This design was run with a modified .lib file in place of the original IHP SG13G2 PDK's. Gate delays, capacitances and power were changed (see the excerpt below), so these are not the results of the original IHP SG13G2. The PDK's .lef, .gds and wire RC files are unchanged.

$ cat src/rtl/lcd_access_scheduler.sv
// Runs the LCD power-up init sequence, then shares one LCD_controller between two character
// requesters and a clear requester, tracking the cursor over two lines.
module lcd_access_scheduler #(
    parameter int unsigned NUM_COLS = 16
) (
    input  logic       Clock_50,
    input  logic       Resetn,
    input  logic [1:0] Req_char,
    input  logic [7:0] Req_data_0,
    input  logic [7:0] Req_data_1,
    input  logic       Req_clear,
    output logic [2:0] Grant,
    output logic       Busy,
    output logic       Init_done,
    output logic       LCD_start,
    output logic [8:0] LCD_instruction,
    input  logic       LCD_done,
    output logic [3:0] Cursor_position,
    output logic       Cursor_line
);

    typedef enum logic [3:0] {
        S_INIT_ISSUE  = 4'd0,
        S_INIT_WAIT   = 4'd1,
        S_IDLE        = 4'd2,
        S_ISSUE_CHAR  = 4'd3,
        S_WAIT_CHAR   = 4'd4,
        S_ISSUE_ADDR  = 4'd5,
        S_WAIT_ADDR   = 4'd6,
        S_ISSUE_CLEAR = 4'd7,
        S_WAIT_CLEAR  = 4'd8,
        S_ISSUE_HOME  = 4'd9,
        S_WAIT_HOME   = 4'd10
    } state_t;

    localparam logic [3:0] LastCol = 4'(NUM_COLS - 1);

    state_t     state_q, state_d;
    logic [2:0] init_idx_q, init_idx_d;
    logic [7:0] char_q, char_d;
    logic       rr_q, rr_d;
    logic [2:0] grant_d;
    logic       start_d;
    logic [8:0] instr_d;
    logic       init_done_d;
    logic [3:0] pos_d;
    logic       line_d;
    logic       win;
    logic [8:0] init_code;
    logic       done_seen;

    always_comb begin
        case (init_idx_q)
            3'd0:    init_code = 9'h038;
            3'd1:    init_code = 9'h00C;
            3'd2:    init_code = 9'h001;
            3'd3:    init_code = 9'h006;
            default: init_code = 9'h080;
        endcase
    end

    // The start cycle of every WAIT state only retires LCD_start; done counts afterwards.
    assign done_seen = !LCD_start && LCD_done;
    assign Busy      = (state_q != S_IDLE);

    always_comb begin
        state_d     = state_q;
        init_idx_d  = init_idx_q;
        char_d      = char_q;
        rr_d        = rr_q;
        grant_d     = 3'b000;
        start_d     = 1'b0;
        instr_d     = LCD_instruction;
        init_done_d = Init_done;
        pos_d       = Cursor_position;
        line_d      = Cursor_line;
        win         = 1'b0;
        case (state_q)
            S_INIT_ISSUE: begin
                start_d = 1'b1;
                instr_d = init_code;
                state_d = S_INIT_WAIT;
            end
            S_INIT_WAIT: begin
                if (done_seen) begin
                    if (init_idx_q == 3'd4) begin
                        init_done_d = 1'b1;
                        pos_d       = 4'd0;
                        line_d      = 1'b0;
                        state_d     = S_IDLE;
                    end else begin
                        init_idx_d = init_idx_q + 3'd1;
                        state_d    = S_INIT_ISSUE;
                    end
                end
            end
            S_IDLE: begin
                if (Req_clear) begin
                    grant_d = 3'b100;
                    state_d = S_ISSUE_CLEAR;
                end else if (Req_char != 2'b00) begin
                    win     = (Req_char == 2'b11) ? ~rr_q : Req_char[1];
                    grant_d = win ? 3'b010 : 3'b001;
                    char_d  = win ? Req_data_1 : Req_data_0;
                    rr_d    = win;
                    state_d = S_ISSUE_CHAR;
                end
            end
            S_ISSUE_CHAR: begin
                start_d = 1'b1;
                instr_d = {1'b1, char_q};
                state_d = S_WAIT_CHAR;
            end
            S_WAIT_CHAR: begin
                if (done_seen) begin
                    if (Cursor_position < LastCol) begin
                        pos_d   = Cursor_position + 4'd1;
                        state_d = S_IDLE;
                    end else begin
                        pos_d   = 4'd0;
                        line_d  = ~Cursor_line;
                        state_d = S_ISSUE_ADDR;
                    end
                end
            end
            S_ISSUE_ADDR: begin
                start_d = 1'b1;
                instr_d = Cursor_line ? 9'h0C0 : 9'h080;
                state_d = S_WAIT_ADDR;
            end
            S_WAIT_ADDR: begin
                if (done_seen) state_d = S_IDLE;
            end
            S_ISSUE_CLEAR: begin
                start_d = 1'b1;
                instr_d = 9'h001;
                state_d = S_WAIT_CLEAR;
            end
            S_WAIT_CLEAR: begin
                if (done_seen) state_d = S_ISSUE_HOME;
            end
            S_ISSUE_HOME: begin
                start_d = 1'b1;
                instr_d = 9'h080;
                state_d = S_WAIT_HOME;
            end
            S_WAIT_HOME: begin
                if (done_seen) begin
                    pos_d   = 4'd0;
                    line_d  = 1'b0;
                    state_d = S_IDLE;
                end
            end
            default: state_d = S_INIT_ISSUE;
        endcase
    end

    always_ff @(posedge Clock_50 or negedge Resetn) begin
        if (!Resetn) begin
            state_q         <= S_INIT_ISSUE;
            init_idx_q      <= 3'd0;
            char_q          <= 8'h00;
            rr_q            <= 1'b0;
            Grant           <= 3'b000;
            LCD_start       <= 1'b0;
            LCD_instruction <= 9'h000;
            Init_done       <= 1'b0;
            Cursor_position <= 4'd0;
            Cursor_line     <= 1'b0;
        end else begin
            state_q         <= state_d;
            init_idx_q      <= init_idx_d;
            char_q          <= char_d;
            rr_q            <= rr_d;
            Grant           <= grant_d;
            LCD_start       <= start_d;
            LCD_instruction <= instr_d;
            Init_done       <= init_done_d;
            Cursor_position <= pos_d;
            Cursor_line     <= line_d;
        end
    end

endmodule

$ cat config.mk
export PLATFORM = ihp-sg13g2
export DESIGN_NAME = lcd_access_scheduler
export DESIGN_NICKNAME = d
export VERILOG_FILES = /design/src/rtl/lcd_access_scheduler.sv
export SDC_FILE = /design/constraint.sdc
export NUM_CORES = 1
export LEC_CHECK = 0
export ABC_AREA = 1
export BUFFER_PORTS_ARGS = -buffer_cell sg13g2_buf_2
export CAP_MARGIN = 20
export CORE_UTILIZATION = 55
export CTS_CLUSTER_DIAMETER = 120
export DETAILED_ROUTE_END_ITERATION = 6
export HOLD_SLACK_MARGIN = 0.02
export LIB_FILES = /design/modified/sg13g2_stdcell_typ_1p20V_25C.lib
export PLACE_DENSITY = 0.81
export REMOVE_ABC_BUFFERS = 1
export SYNTH_ARGS = -nofsm -noshare
export SYNTH_HDL_FRONTEND = slang
export SYNTH_SLANG_ARGS = --single-unit
$ cat constraint.sdc
create_clock -name Clock_50 -period 1.05 [get_ports Clock_50]
set_clock_uncertainty 0.1 [all_clocks]
set_input_delay 0.1575 -clock Clock_50 [delete_from_list [all_inputs] [get_ports Clock_50]]
set_output_delay 0.1575 -clock Clock_50 [all_outputs]
set_load 0.02 [all_outputs]
$ cat ihp-sg13g2_excerpts/config.mk
# From ihp-sg13g2/config.mk (excerpt)
# A value set with ?= is a default, which the design's own settings replace.
export DONT_USE_CELLS += \
sg13g2_lgcp_1 \
sg13g2_sighold \
sg13g2_slgcp_1 \
sg13g2_dfrbp_2
export IO_PLACER_V ?= Metal2
export IO_PLACER_H ?= Metal3
export CORE_MARGIN ?= 17.5
export PLACE_DENSITY ?= 0.65
export MIN_ROUTING_LAYER    ?= Metal2
export MAX_ROUTING_LAYER    ?= Metal5
$ cat ihp-sg13g2_excerpts/tech.lef
# From ihp-sg13g2/lef/sg13g2_tech.lef (excerpt)
LAYER Metal2
  TYPE ROUTING ;
  DIRECTION VERTICAL ;
  PITCH 0.48 ;
  WIDTH 0.20 ;
END Metal2
LAYER Metal3
  TYPE ROUTING ;
  DIRECTION HORIZONTAL ;
  PITCH 0.42 ;
  WIDTH 0.20 ;
END Metal3
LAYER Metal4
  TYPE ROUTING ;
  DIRECTION VERTICAL ;
  PITCH 0.48 ;
  WIDTH 0.20 ;
END Metal4
LAYER Metal5
  TYPE ROUTING ;
  DIRECTION HORIZONTAL ;
  PITCH 0.42 ;
  WIDTH 0.20 ;
END Metal5
# From ihp-sg13g2/lef/sg13g2_stdcell.lef (excerpt)
SITE CoreSite
  CLASS CORE ;
  SIZE 0.48 BY 3.78 ;
END CoreSite
$ cat ihp-sg13g2_excerpts/setRC.tcl
# From ihp-sg13g2/setRC.tcl (excerpt)
# Resistance in kohm and capacitance in pF, per um of wire. Final timing uses extracted values instead.
set_layer_rc -layer Metal2 -resistance 2.53519E-03 -capacitance 1.69121E-04
set_layer_rc -layer Metal3 -resistance 1.54329E-03 -capacitance 1.82832E-04
set_layer_rc -layer Metal4 -resistance 6.31424E-04 -capacitance 1.66454E-04
set_layer_rc -layer Metal5 -resistance 6.84051E-04 -capacitance 8.57431E-05
set_wire_rc -signal -resistance 2.07259E-03 -capacitance 1.73072E-04
set_wire_rc -clock -resistance 2.48603E-03 -capacitance 1.44812E-04
$ cat ihp-sg13g2_excerpts/modified/cells.lib
/* modified .lib (not the original values) */
/* An excerpt, not the whole library; the values are the modified ones that the flow read. Cells:
   for some kinds of gate, the type with the most total area after synthesis. It also covers part of
   the worst setup path after layout. Some of that path's arcs have their delay table, with only the
   index points near the path's slews and loads. The other tables are samples, cut to their first
   index points. Everything else is left out. */
/* /design/modified/sg13g2_stdcell_typ_1p20V_25C.lib (modified) */
library (sg13g2_stdcell_typ_1p20V_25C) {
  delay_model : table_lookup;
  capacitive_load_unit (1,pf);
  leakage_power_unit : "1pW";
  time_unit : "1ns";
  voltage_unit : "1V";
  nom_voltage : 1.2;
  power_lut_template (POWER_7x7ds1) {
    variable_1 : input_transition_time;
    variable_2 : total_output_net_capacitance;
  }
  lu_table_template (TIMING_DELAY_7x7ds1) {
    variable_1 : input_net_transition;
    variable_2 : total_output_net_capacitance;
  }
  power_lut_template (passive_POWER_7x1ds1) {
    variable_1 : input_transition_time;
  }
  cell (sg13g2_buf_2) {
    area : 9.072;
    pin (X) {
      direction : "output";
      function : "A";
      timing () {
        related_pin : "A";
        timing_sense : positive_unate;
        timing_type : combinational;
        cell_rise (TIMING_DELAY_7x7ds1) {
          index_1 ("0.0186, 0.0966, 0.174");
          index_2 ("0.001, 0.0468");
          values ( \
            "0.0381264, 0.0858174", \
            "0.0635857, 0.112012", \
            "0.0800584, 0.129492" \
          );
        }
      }
    }
    pin (A) {
      direction : "input";
      capacitance : 0.00259307;
      rise_capacitance : 0.00263637;
      fall_capacitance : 0.00254976;
    }
  }
  cell (sg13g2_buf_8) {
    area : 23.5872;
    cell_leakage_power : 796.593;
    pin (X) {
      direction : "output";
      function : "A";
    }
    pin (A) {
      direction : "input";
      capacitance : 0.00848012;
      rise_capacitance : 0.00862176;
      fall_capacitance : 0.00833849;
    }
  }
  cell (sg13g2_dfrbpq_1) {
    area : 48.9888;
    cell_leakage_power : 770.879;
    pin (Q) {
      direction : "output";
      function : "IQ";
      timing () {
        related_pin : "CLK";
        timing_sense : non_unate;
        timing_type : rising_edge;
        cell_fall (TIMING_DELAY_7x7ds1) {
          index_1 ("0.0186, 0.0966");
          index_2 ("0.001, 0.0234, 0.039");
          values ( \
            "0.092571, 0.125471, 0.146239", \
            "0.115136, 0.148112, 0.168962" \
          );
        }
      }
    }
    pin (CLK) {
      direction : "input";
      capacitance : 0.00202187;
      rise_capacitance : 0.00216763;
      fall_capacitance : 0.00185181;
      internal_power () {
        rise_power (passive_POWER_7x1ds1) {
          index_1 ("0.0186, 0.0966");
          values ( \
            "0.00905838, 0.00874161" \
          );
        }
      }
    }
    pin (D) {
      direction : "input";
      capacitance : 0.00103632;
      rise_capacitance : 0.00102896;
      fall_capacitance : 0.0010437;
    }
    pin (RESET_B) {
      direction : "input";
      capacitance : 0.00371326;
      rise_capacitance : 0.00372051;
      fall_capacitance : 0.00370722;
    }
    ff (IQ,IQN) {
      clear : "RESET_B'";
      clocked_on : "CLK";
      next_state : "D";
    }
  }
  cell (sg13g2_inv_1) {
    area : 5.4432;
    cell_leakage_power : 45.9923;
    pin (Y) {
      direction : "output";
      function : "!(A)";
      internal_power () {
        related_pin : "A";
        rise_power (POWER_7x7ds1) {
          index_1 ("0.0186, 0.0966");
          index_2 ("0.001, 0.0234");
          values ( \
            "0.000986941, 0.00126914", \
            "0.000986648, 0.00111205" \
          );
        }
      }
    }
    pin (A) {
      direction : "input";
      capacitance : 0.00220794;
      rise_capacitance : 0.00224778;
      fall_capacitance : 0.0021681;
    }
  }
  cell (sg13g2_inv_8) {
    area : 18.144;
    pin (Y) {
      direction : "output";
      function : "!(A)";
      timing () {
        related_pin : "A";
        timing_sense : negative_unate;
        timing_type : combinational;
        cell_rise (TIMING_DELAY_7x7ds1) {
          index_1 ("0.0186, 0.0966");
          index_2 ("0.001, 0.1872, 0.312");
          values ( \
            "0.0168217, 0.0871667, 0.131922", \
            "0.0309511, 0.130825, 0.177392" \
          );
        }
      }
    }
    pin (A) {
      direction : "input";
      capacitance : 0.017287;
      rise_capacitance : 0.0175961;
      fall_capacitance : 0.016978;
    }
  }
  cell (sg13g2_nand2_1) {
    area : 7.2576;
    cell_leakage_power : 85.3079;
    pin (Y) {
      direction : "output";
      function : "!(A*B)";
      internal_power () {
        related_pin : "B";
        rise_power (POWER_7x7ds1) {
          index_1 ("0.0186, 0.0966, 0.174");
          index_2 ("0.001, 0.0234, 0.039");
          values ( \
            "0.00120843, 0.00129983, 0.00128454", \
            "0.00111393, 0.0012155, 0.00121872", \
            "0.001186, 0.0011773, 0.00120029" \
          );
        }
      }
    }
    pin (A) {
      direction : "input";
      capacitance : 0.00288593;
      rise_capacitance : 0.00292764;
      fall_capacitance : 0.00284422;
    }
    pin (B) {
      direction : "input";
      capacitance : 0.00297812;
      rise_capacitance : 0.00309603;
      fall_capacitance : 0.0028602;
    }
  }
  cell (sg13g2_nand2b_2) {
    area : 14.5152;
    pin (Y) {
      direction : "output";
      function : "!(!A_N*B)";
      timing () {
        related_pin : "B";
        timing_sense : negative_unate;
        timing_type : combinational;
        cell_fall (TIMING_DELAY_7x7ds1) {
          index_1 ("0.0186, 0.0966");
          index_2 ("0.001, 0.0468, 0.078");
          values ( \
            "0.0186976, 0.0877853, 0.133156", \
            "0.0330129, 0.115856, 0.161739" \
          );
        }
      }
    }
    pin (A_N) {
      direction : "input";
      capacitance : 0.00219968;
      rise_capacitance : 0.00223209;
      fall_capacitance : 0.00216728;
    }
    pin (B) {
      direction : "input";
      capacitance : 0.00561566;
      rise_capacitance : 0.00570838;
      fall_capacitance : 0.00552294;
    }
  }
  cell (sg13g2_nand3_1) {
    area : 9.072;
    pin (Y) {
      direction : "output";
      function : "!(A*B*C)";
      timing () {
        related_pin : "A";
        timing_sense : negative_unate;
        timing_type : combinational;
        cell_rise (TIMING_DELAY_7x7ds1) {
          index_1 ("0.0186, 0.0966");
          index_2 ("0.001, 0.0234, 0.039");
          values ( \
            "0.0174206, 0.0607833, 0.0901857", \
            "0.0335201, 0.0900102, 0.120358" \
          );
        }
      }
    }
    pin (A) {
      direction : "input";
      capacitance : 0.00287977;
      rise_capacitance : 0.00291574;
      fall_capacitance : 0.0028438;
    }
    pin (B) {
      direction : "input";
      capacitance : 0.00300949;
      rise_capacitance : 0.00311491;
      fall_capacitance : 0.00290407;
    }
    pin (C) {
      direction : "input";
      capacitance : 0.00297917;
      rise_capacitance : 0.00310025;
      fall_capacitance : 0.00285809;
    }
  }
  cell (sg13g2_nor2_2) {
    area : 10.8864;
    cell_leakage_power : 245.474;
    pin (Y) {
      direction : "output";
      function : "!(A+B)";
    }
    pin (A) {
      direction : "input";
      capacitance : 0.00504889;
      rise_capacitance : 0.00500911;
      fall_capacitance : 0.00508866;
    }
    pin (B) {
      direction : "input";
      capacitance : 0.00487576;
      rise_capacitance : 0.00500347;
      fall_capacitance : 0.00474803;
    }
  }
  cell (sg13g2_nor2b_2) {
    area : 12.7008;
    pin (Y) {
      direction : "output";
      function : "!(A+!B_N)";
      timing () {
        related_pin : "A";
        timing_sense : negative_unate;
        timing_type : combinational;
        cell_rise (TIMING_DELAY_7x7ds1) {
          index_1 ("0.0186, 0.0966");
          index_2 ("0.001, 0.0468");
          values ( \
            "0.0337941, 0.18361", \
            "0.0564358, 0.222467" \
          );
        }
      }
    }
    pin (A) {
      direction : "input";
      capacitance : 0.00493434;
      rise_capacitance : 0.00507034;
      fall_capacitance : 0.00479834;
    }
    pin (B_N) {
      direction : "input";
      capacitance : 0.00233201;
      rise_capacitance : 0.00237077;
      fall_capacitance : 0.00229325;
    }
  }
  cell (sg13g2_o21ai_1) {
    area : 9.072;
    cell_leakage_power : 115.242;
    pin (Y) {
      direction : "output";
      function : "!((A1+A2)*B1)";
      timing () {
        related_pin : "A1";
        timing_sense : negative_unate;
        timing_type : combinational;
        cell_rise (TIMING_DELAY_7x7ds1) {
          index_1 ("0.0186, 0.0966, 0.174");
          index_2 ("0.001, 0.0234");
          values ( \
            "0.070852, 0.237045", \
            "0.101069, 0.271394", \
            "0.120717, 0.300791" \
          );
        }
      }
    }
    pin (A1) {
      direction : "input";
      capacitance : 0.00333783;
      rise_capacitance : 0.00342954;
      fall_capacitance : 0.00324613;
    }
    pin (A2) {
      direction : "input";
      capacitance : 0.00330719;
      rise_capacitance : 0.00349226;
      fall_capacitance : 0.00312212;
    }
    pin (B1) {
      direction : "input";
      capacitance : 0.00317753;
      rise_capacitance : 0.00326662;
      fall_capacitance : 0.00308844;
    }
  }
  cell (sg13g2_xnor2_1) {
    area : 14.5152;
    cell_leakage_power : 270.726;
    pin (Y) {
      direction : "output";
      function : "!(A^B)";
      timing () {
        related_pin : "A";
        timing_sense : non_unate;
        timing_type : combinational;
        cell_rise (TIMING_DELAY_7x7ds1) {
          index_1 ("0.0186, 0.0966");
          index_2 ("0.001, 0.0234");
          values ( \
            "0.0603797, 0.206921", \
            "0.090951, 0.242627" \
          );
        }
      }
    }
    pin (A) {
      direction : "input";
      capacitance : 0.00455365;
      rise_capacitance : 0.00458053;
      fall_capacitance : 0.00452677;
    }
    pin (B) {
      direction : "input";
      capacitance : 0.00412153;
      rise_capacitance : 0.00413878;
      fall_capacitance : 0.00410428;
    }
  }
}
The following results are with the modified .lib, not the original.
### Cells and area after synthesis, for the excerpt's cell types

Cells by type
* dfrbpq_1: count 35, area of all instances 1714.6 sq um
* nand2_1: count 98, area of all instances 711.2 sq um
* nand3_1: count 20, area of all instances 181.4 sq um
* inv_1: count 26, area of all instances 141.5 sq um
* o21ai_1: count 10, area of all instances 90.7 sq um
* nor2_2: count 4, area of all instances 43.5 sq um
* xnor2_1: count 3, area of all instances 43.5 sq um
* inv_8: count 2, area of all instances 36.3 sq um
* buf_8: count 1, area of all instances 23.6 sq um
* nand2b_2: count 1, area of all instances 14.5 sq um
* nor2b_2: count 1, area of all instances 12.7 sq um
* types not in the excerpt (7): count 47, area of all instances 468.1 sq um
* all cells: count 248, area of all instances 3481.8 sq um

### Slew, load and delay along the final worst setup path

Extracted parasitics: loads include the wires, and delays are computed at the effective capacitance, not at the whole load.

* path kind: reg2reg
* launch clock arrival: 0.1410 ns

Arc by arc
* dfrbpq_1: pins CLK->Q, transitions rise->fall, input wire delay 0.0000 ns, input transition 0.0239 ns, load capacitance 0.0269 pF, cell delay 0.1314 ns, arrival at the output 0.2724 ns
* inv_8: pins A->Y, transitions fall->rise, input wire delay 0.0004 ns, input transition 0.0529 ns, load capacitance 0.0174 pF, cell delay 0.0303 ns, arrival at the output 0.3031 ns
* nand2_2: pins B->Y, transitions rise->fall, input wire delay 0.0001 ns, input transition 0.0229 ns, load capacitance 0.0159 pF, cell delay 0.0459 ns, arrival at the output 0.3491 ns
* nor2_2: pins B->Y, transitions fall->rise, input wire delay 0.0001 ns, input transition 0.0391 ns, load capacitance 0.0154 pF, cell delay 0.0908 ns, arrival at the output 0.4401 ns
* nand2b_2: pins B->Y, transitions rise->fall, input wire delay 0.0003 ns, input transition 0.0892 ns, load capacitance 0.0156 pF, cell delay 0.0576 ns, arrival at the output 0.4980 ns
* inv_4: pins A->Y, transitions fall->rise, input wire delay 0.0001 ns, input transition 0.0458 ns, load capacitance 0.0099 pF, cell delay 0.0300 ns, arrival at the output 0.5281 ns
* nand2_2: pins A->Y, transitions rise->fall, input wire delay 0.0000 ns, input transition 0.0229 ns, load capacitance 0.0120 pF, cell delay 0.0363 ns, arrival at the output 0.5645 ns
* nor2b_2: pins A->Y, transitions fall->rise, input wire delay 0.0000 ns, input transition 0.0321 ns, load capacitance 0.0159 pF, cell delay 0.0872 ns, arrival at the output 0.6517 ns
* buf_2: pins A->X, transitions rise->rise, input wire delay 0.0001 ns, input transition 0.0898 ns, load capacitance 0.0439 pF, cell delay 0.1062 ns, arrival at the output 0.7580 ns
* nand2_2: pins A->Y, transitions rise->fall, input wire delay 0.0006 ns, input transition 0.0670 ns, load capacitance 0.0079 pF, cell delay 0.0392 ns, arrival at the output 0.7979 ns
* nand3_1: pins A->Y, transitions fall->rise, input wire delay 0.0001 ns, input transition 0.0291 ns, load capacitance 0.0016 pF, cell delay 0.0209 ns, arrival at the output 0.8189 ns

* data arrival time: 0.8189 ns
* required time: 1.0233 ns
* setup slack: 0.2044 ns

The following results are with the modified .lib, not the original.
==> metrics.txt <==
instance count of the mapped netlist=248; combinational family with the most area after synthesis=simple AND/OR/NAND/NOR gates; category of the worst setup path capture point=register; area grow syn2layout=18.1%; post-route insts no fill=315; final cycle utilization of the critical path=about four fifths; placement row count=20; synthesized cell area=about 3500 um2; total overflow reported by the global router=0; number of ports placed on the die boundary=42; pins over their fanout limit=0; count of state elements after synthesis=35; portion of netlist area occupied by mux cells=0%; Metal2 routed wirelength after detailed routing=2930 um; clock tree from TritonCTS=done; via count=~1700; initial cell density of the core=58.2%; die extent in y=115 um; warnings from Yosys=1; most frequent cells in the layout=98 x nand2_1, 42 x buf_2, 35 x dfrbpq_1; final critical path time including I/O delays and setup=0.846 ns; required time worst endpoint=slightly above 1 ns; number of failing setup endpoints in the final timing report=0; drt total wl=5760 um; kind of critical path=register to register; clock buffer count from CTS=9; Die Footprint=about 13000 um2; maximum clock path buffer count=2; residual DRC count=0; H-tree levels=3; kind of start point of the critical path=register; xor/xnor cell area share of the yosys netlist=~1.7%; Buffers on Ports=41; summed negative setup slack over all endpoints=0 ns; first-iteration detailed-routing DRC count=71; simple-gate share of the synthesized area=39.1%; outcome=complete, no violations; Core Area=5990 um2; final antenna diode count=0; power density over cell area=between 1000 and 1500 nW/um2; number of placed cells counting well taps=298; commonest non-fill, non-tap cell in the layout=nand2_1; Clock Root Buffer=buf_4; vias in the first global route=roughly 1700; fraction of final layout cells with drive strength greater than 1=25.4%; endpoint arrival time on the critical path=0.82 ns; Routed Metal3 length=2760 um; overall routing resource usage=6.55%; transition at the pin with the smallest max-transition slack=0.140 ns; drt via density=5.34; Metal4 Routed Length=between 60 and 70 um; post-route antenna net violation count=0; post-detail-place hpwl=4570 um; count of cells resized by post-cts repair=0; final number of hold-violating endpoints=0; die width=115 um; per-instance average area after synthesis=14.0 um2; count of hold buffers inserted by post-cts repair=0; sequential element share of the synthesized area=49.2%; number of tap cells added at floorplan=0; initial antenna violation count=0; final weighted congestion of routability-driven global placement=around 0.50; clock slew at the register clock pins of the worst setup and hold paths=0.02 ns; Setup Buffers After CTS=0; path category of the worst min-delay check=primary input to register; largest net degree at the start of global routing=9; Worst VDD drop=10.9 mV; iteration count of the initial detailed-routing pass=4; unrepaired setup endpoints after global routing=false; relative max-transition margin=between 90% and 100%; Crit Path Max Fanout=7; maximum clock rate=1.18 GHz; max-slew violation total from the final report=0; insertion delay to the later sink of the worst-skew pair=0.14 ns; number of max-cap violations=0; post-layout net count=334; leakage=153 nW; Compound-Gate Fraction of Synth Area=about 2.6%; post-DR wirelength/cell=18.3 um; wire length of the first global-routing pass=between 9000 and 10000 um; TritonCTS Sinks=35; number of unique standard cell types used by synthesis=18
[cell usage after synthesis]
| cell type | number | area (um2) |
|---|---|---|
| nand2_1 | 98 | 711 |
| nor2_1 | 3 | 21.8 |
| nand4_1 | 8 | 87.1 |
| dfrbpq_1 | 35 | 1710 |
| xor2_1 | 1 | 14.5 |
| nand2b_1 | 14 | 127 |
| inv_1 | 26 | 142 |
| o21ai_1 | 10 | 90.7 |
| xnor2_1 | 3 | 43.5 |
| nand3_1 | 20 | 181 |
| inv_8 | 2 | 36.3 |
| inv_2 | 3 | 21.8 |
| nand2_2 | 15 | 163 |
| inv_4 | 3 | 32.7 |
| buf_8 | 1 | 23.6 |
| nor2_2 | 4 | 43.5 |
| nor2b_2 | 1 | 12.7 |
| nand2b_2 | 1 | 14.5 |
[report_power, final]
| group | internal [W] | total [W] | switching, W |
|---|---|---|---|
| sequential | 0.00202 | 0.00222 | 0.000194 |
| combinational | 0.000448 | 0.00145 | 0.00100 |
| clock | 0.000266 | 0.000532 | 0.000266 |
[worst max-delay path, stage by stage, from the launching register on]
cell and delay, ns:
dfrbpq_1 0.13, inv_8 0.03, nand2_2 0.05, nor2_2 0.09
nand2b_2 0.06, inv_4 0.03, nand2_2 0.04, nor2b_2 0.09
buf_2 0.11, nand2_2 0.04, nand3_1 0.02
[per-stage QoR]
step                power (W)  hold WS (ns)  utilization [%]  setup slack (ns)  area, um2
floorplan             0.00320        0.0623                -             0.204       3460
global placement      0.00363        0.0654             65.2             0.187       3900
detailed placement    0.00367        0.0672             65.2             0.178       3900
CTS                   0.00423        0.0205             67.8             0.200       4060
global route          0.00456        0.0216             68.7             0.102       4110
finish                0.00420        0.0281             68.7             0.204       4110
[state kept, by name, summed over array words and instances, names as in the netlist]
register and count:
LCD_instruction 9, char_q 8, Cursor_position 4, state_q 4, Grant 3, init_idx_q 3, Cursor_line 1, Init_done 1
LCD_start 1, rr_q 1
[worst paths after layout]
kind | slack [ns] | start | endpoint | cells after the start
min in group asynchronous | 0.04 | Resetn | char_q[2]$_DFFE_PN0P_ | 1
worst min register to register | 0.07 | LCD_instruction[2]$_DFFE_PN0P_ | LCD_instruction[2]$_DFFE_PN0P_ | 2
max in group asynchronous | 0.57 | Resetn | Init_done$_DFFE_PN0P_ | 3
worst min-delay path | 0.03 | Req_data_0[6] | char_q[6]$_DFFE_PN0P_ | 3
worst max register to register | 0.20 | state_q[3]$_DFFE_PN0P_ | char_q[1]$_DFFE_PN0P_ | 10
worst max-delay path | 0.20 | state_q[3]$_DFFE_PN0P_ | char_q[1]$_DFFE_PN0P_ | 10
[metal layers]
layer   track usage [%]  vias up  part of all wire, %
Metal5                0        -                    0
Metal2             15.8      738                   51
Metal4                0        0                  1.1
Metal3             11.0       16                   48
Metal1                -      929                    -
[kinds of logic after synthesis]
| logic type | after synthesis |
|---|---|
| AND/OR/NAND/NOR | 164 |
| buffers and inverters | 35 |
| XOR/XNOR | 4 |
| flip-flops | 35 |
| AO/OA/AOI/OAI | 10 |
[final cells by class]
cell class	instances	area, um2
flip-flops and latches	35	1710
repair buffers	54	495
inverters	34	232
fillers	302	1880
clock buffers	9	131
clock inverters	5	27.2
multi-input cells	178	1510
No activity file was read; power rests on OpenSTA's default activity.
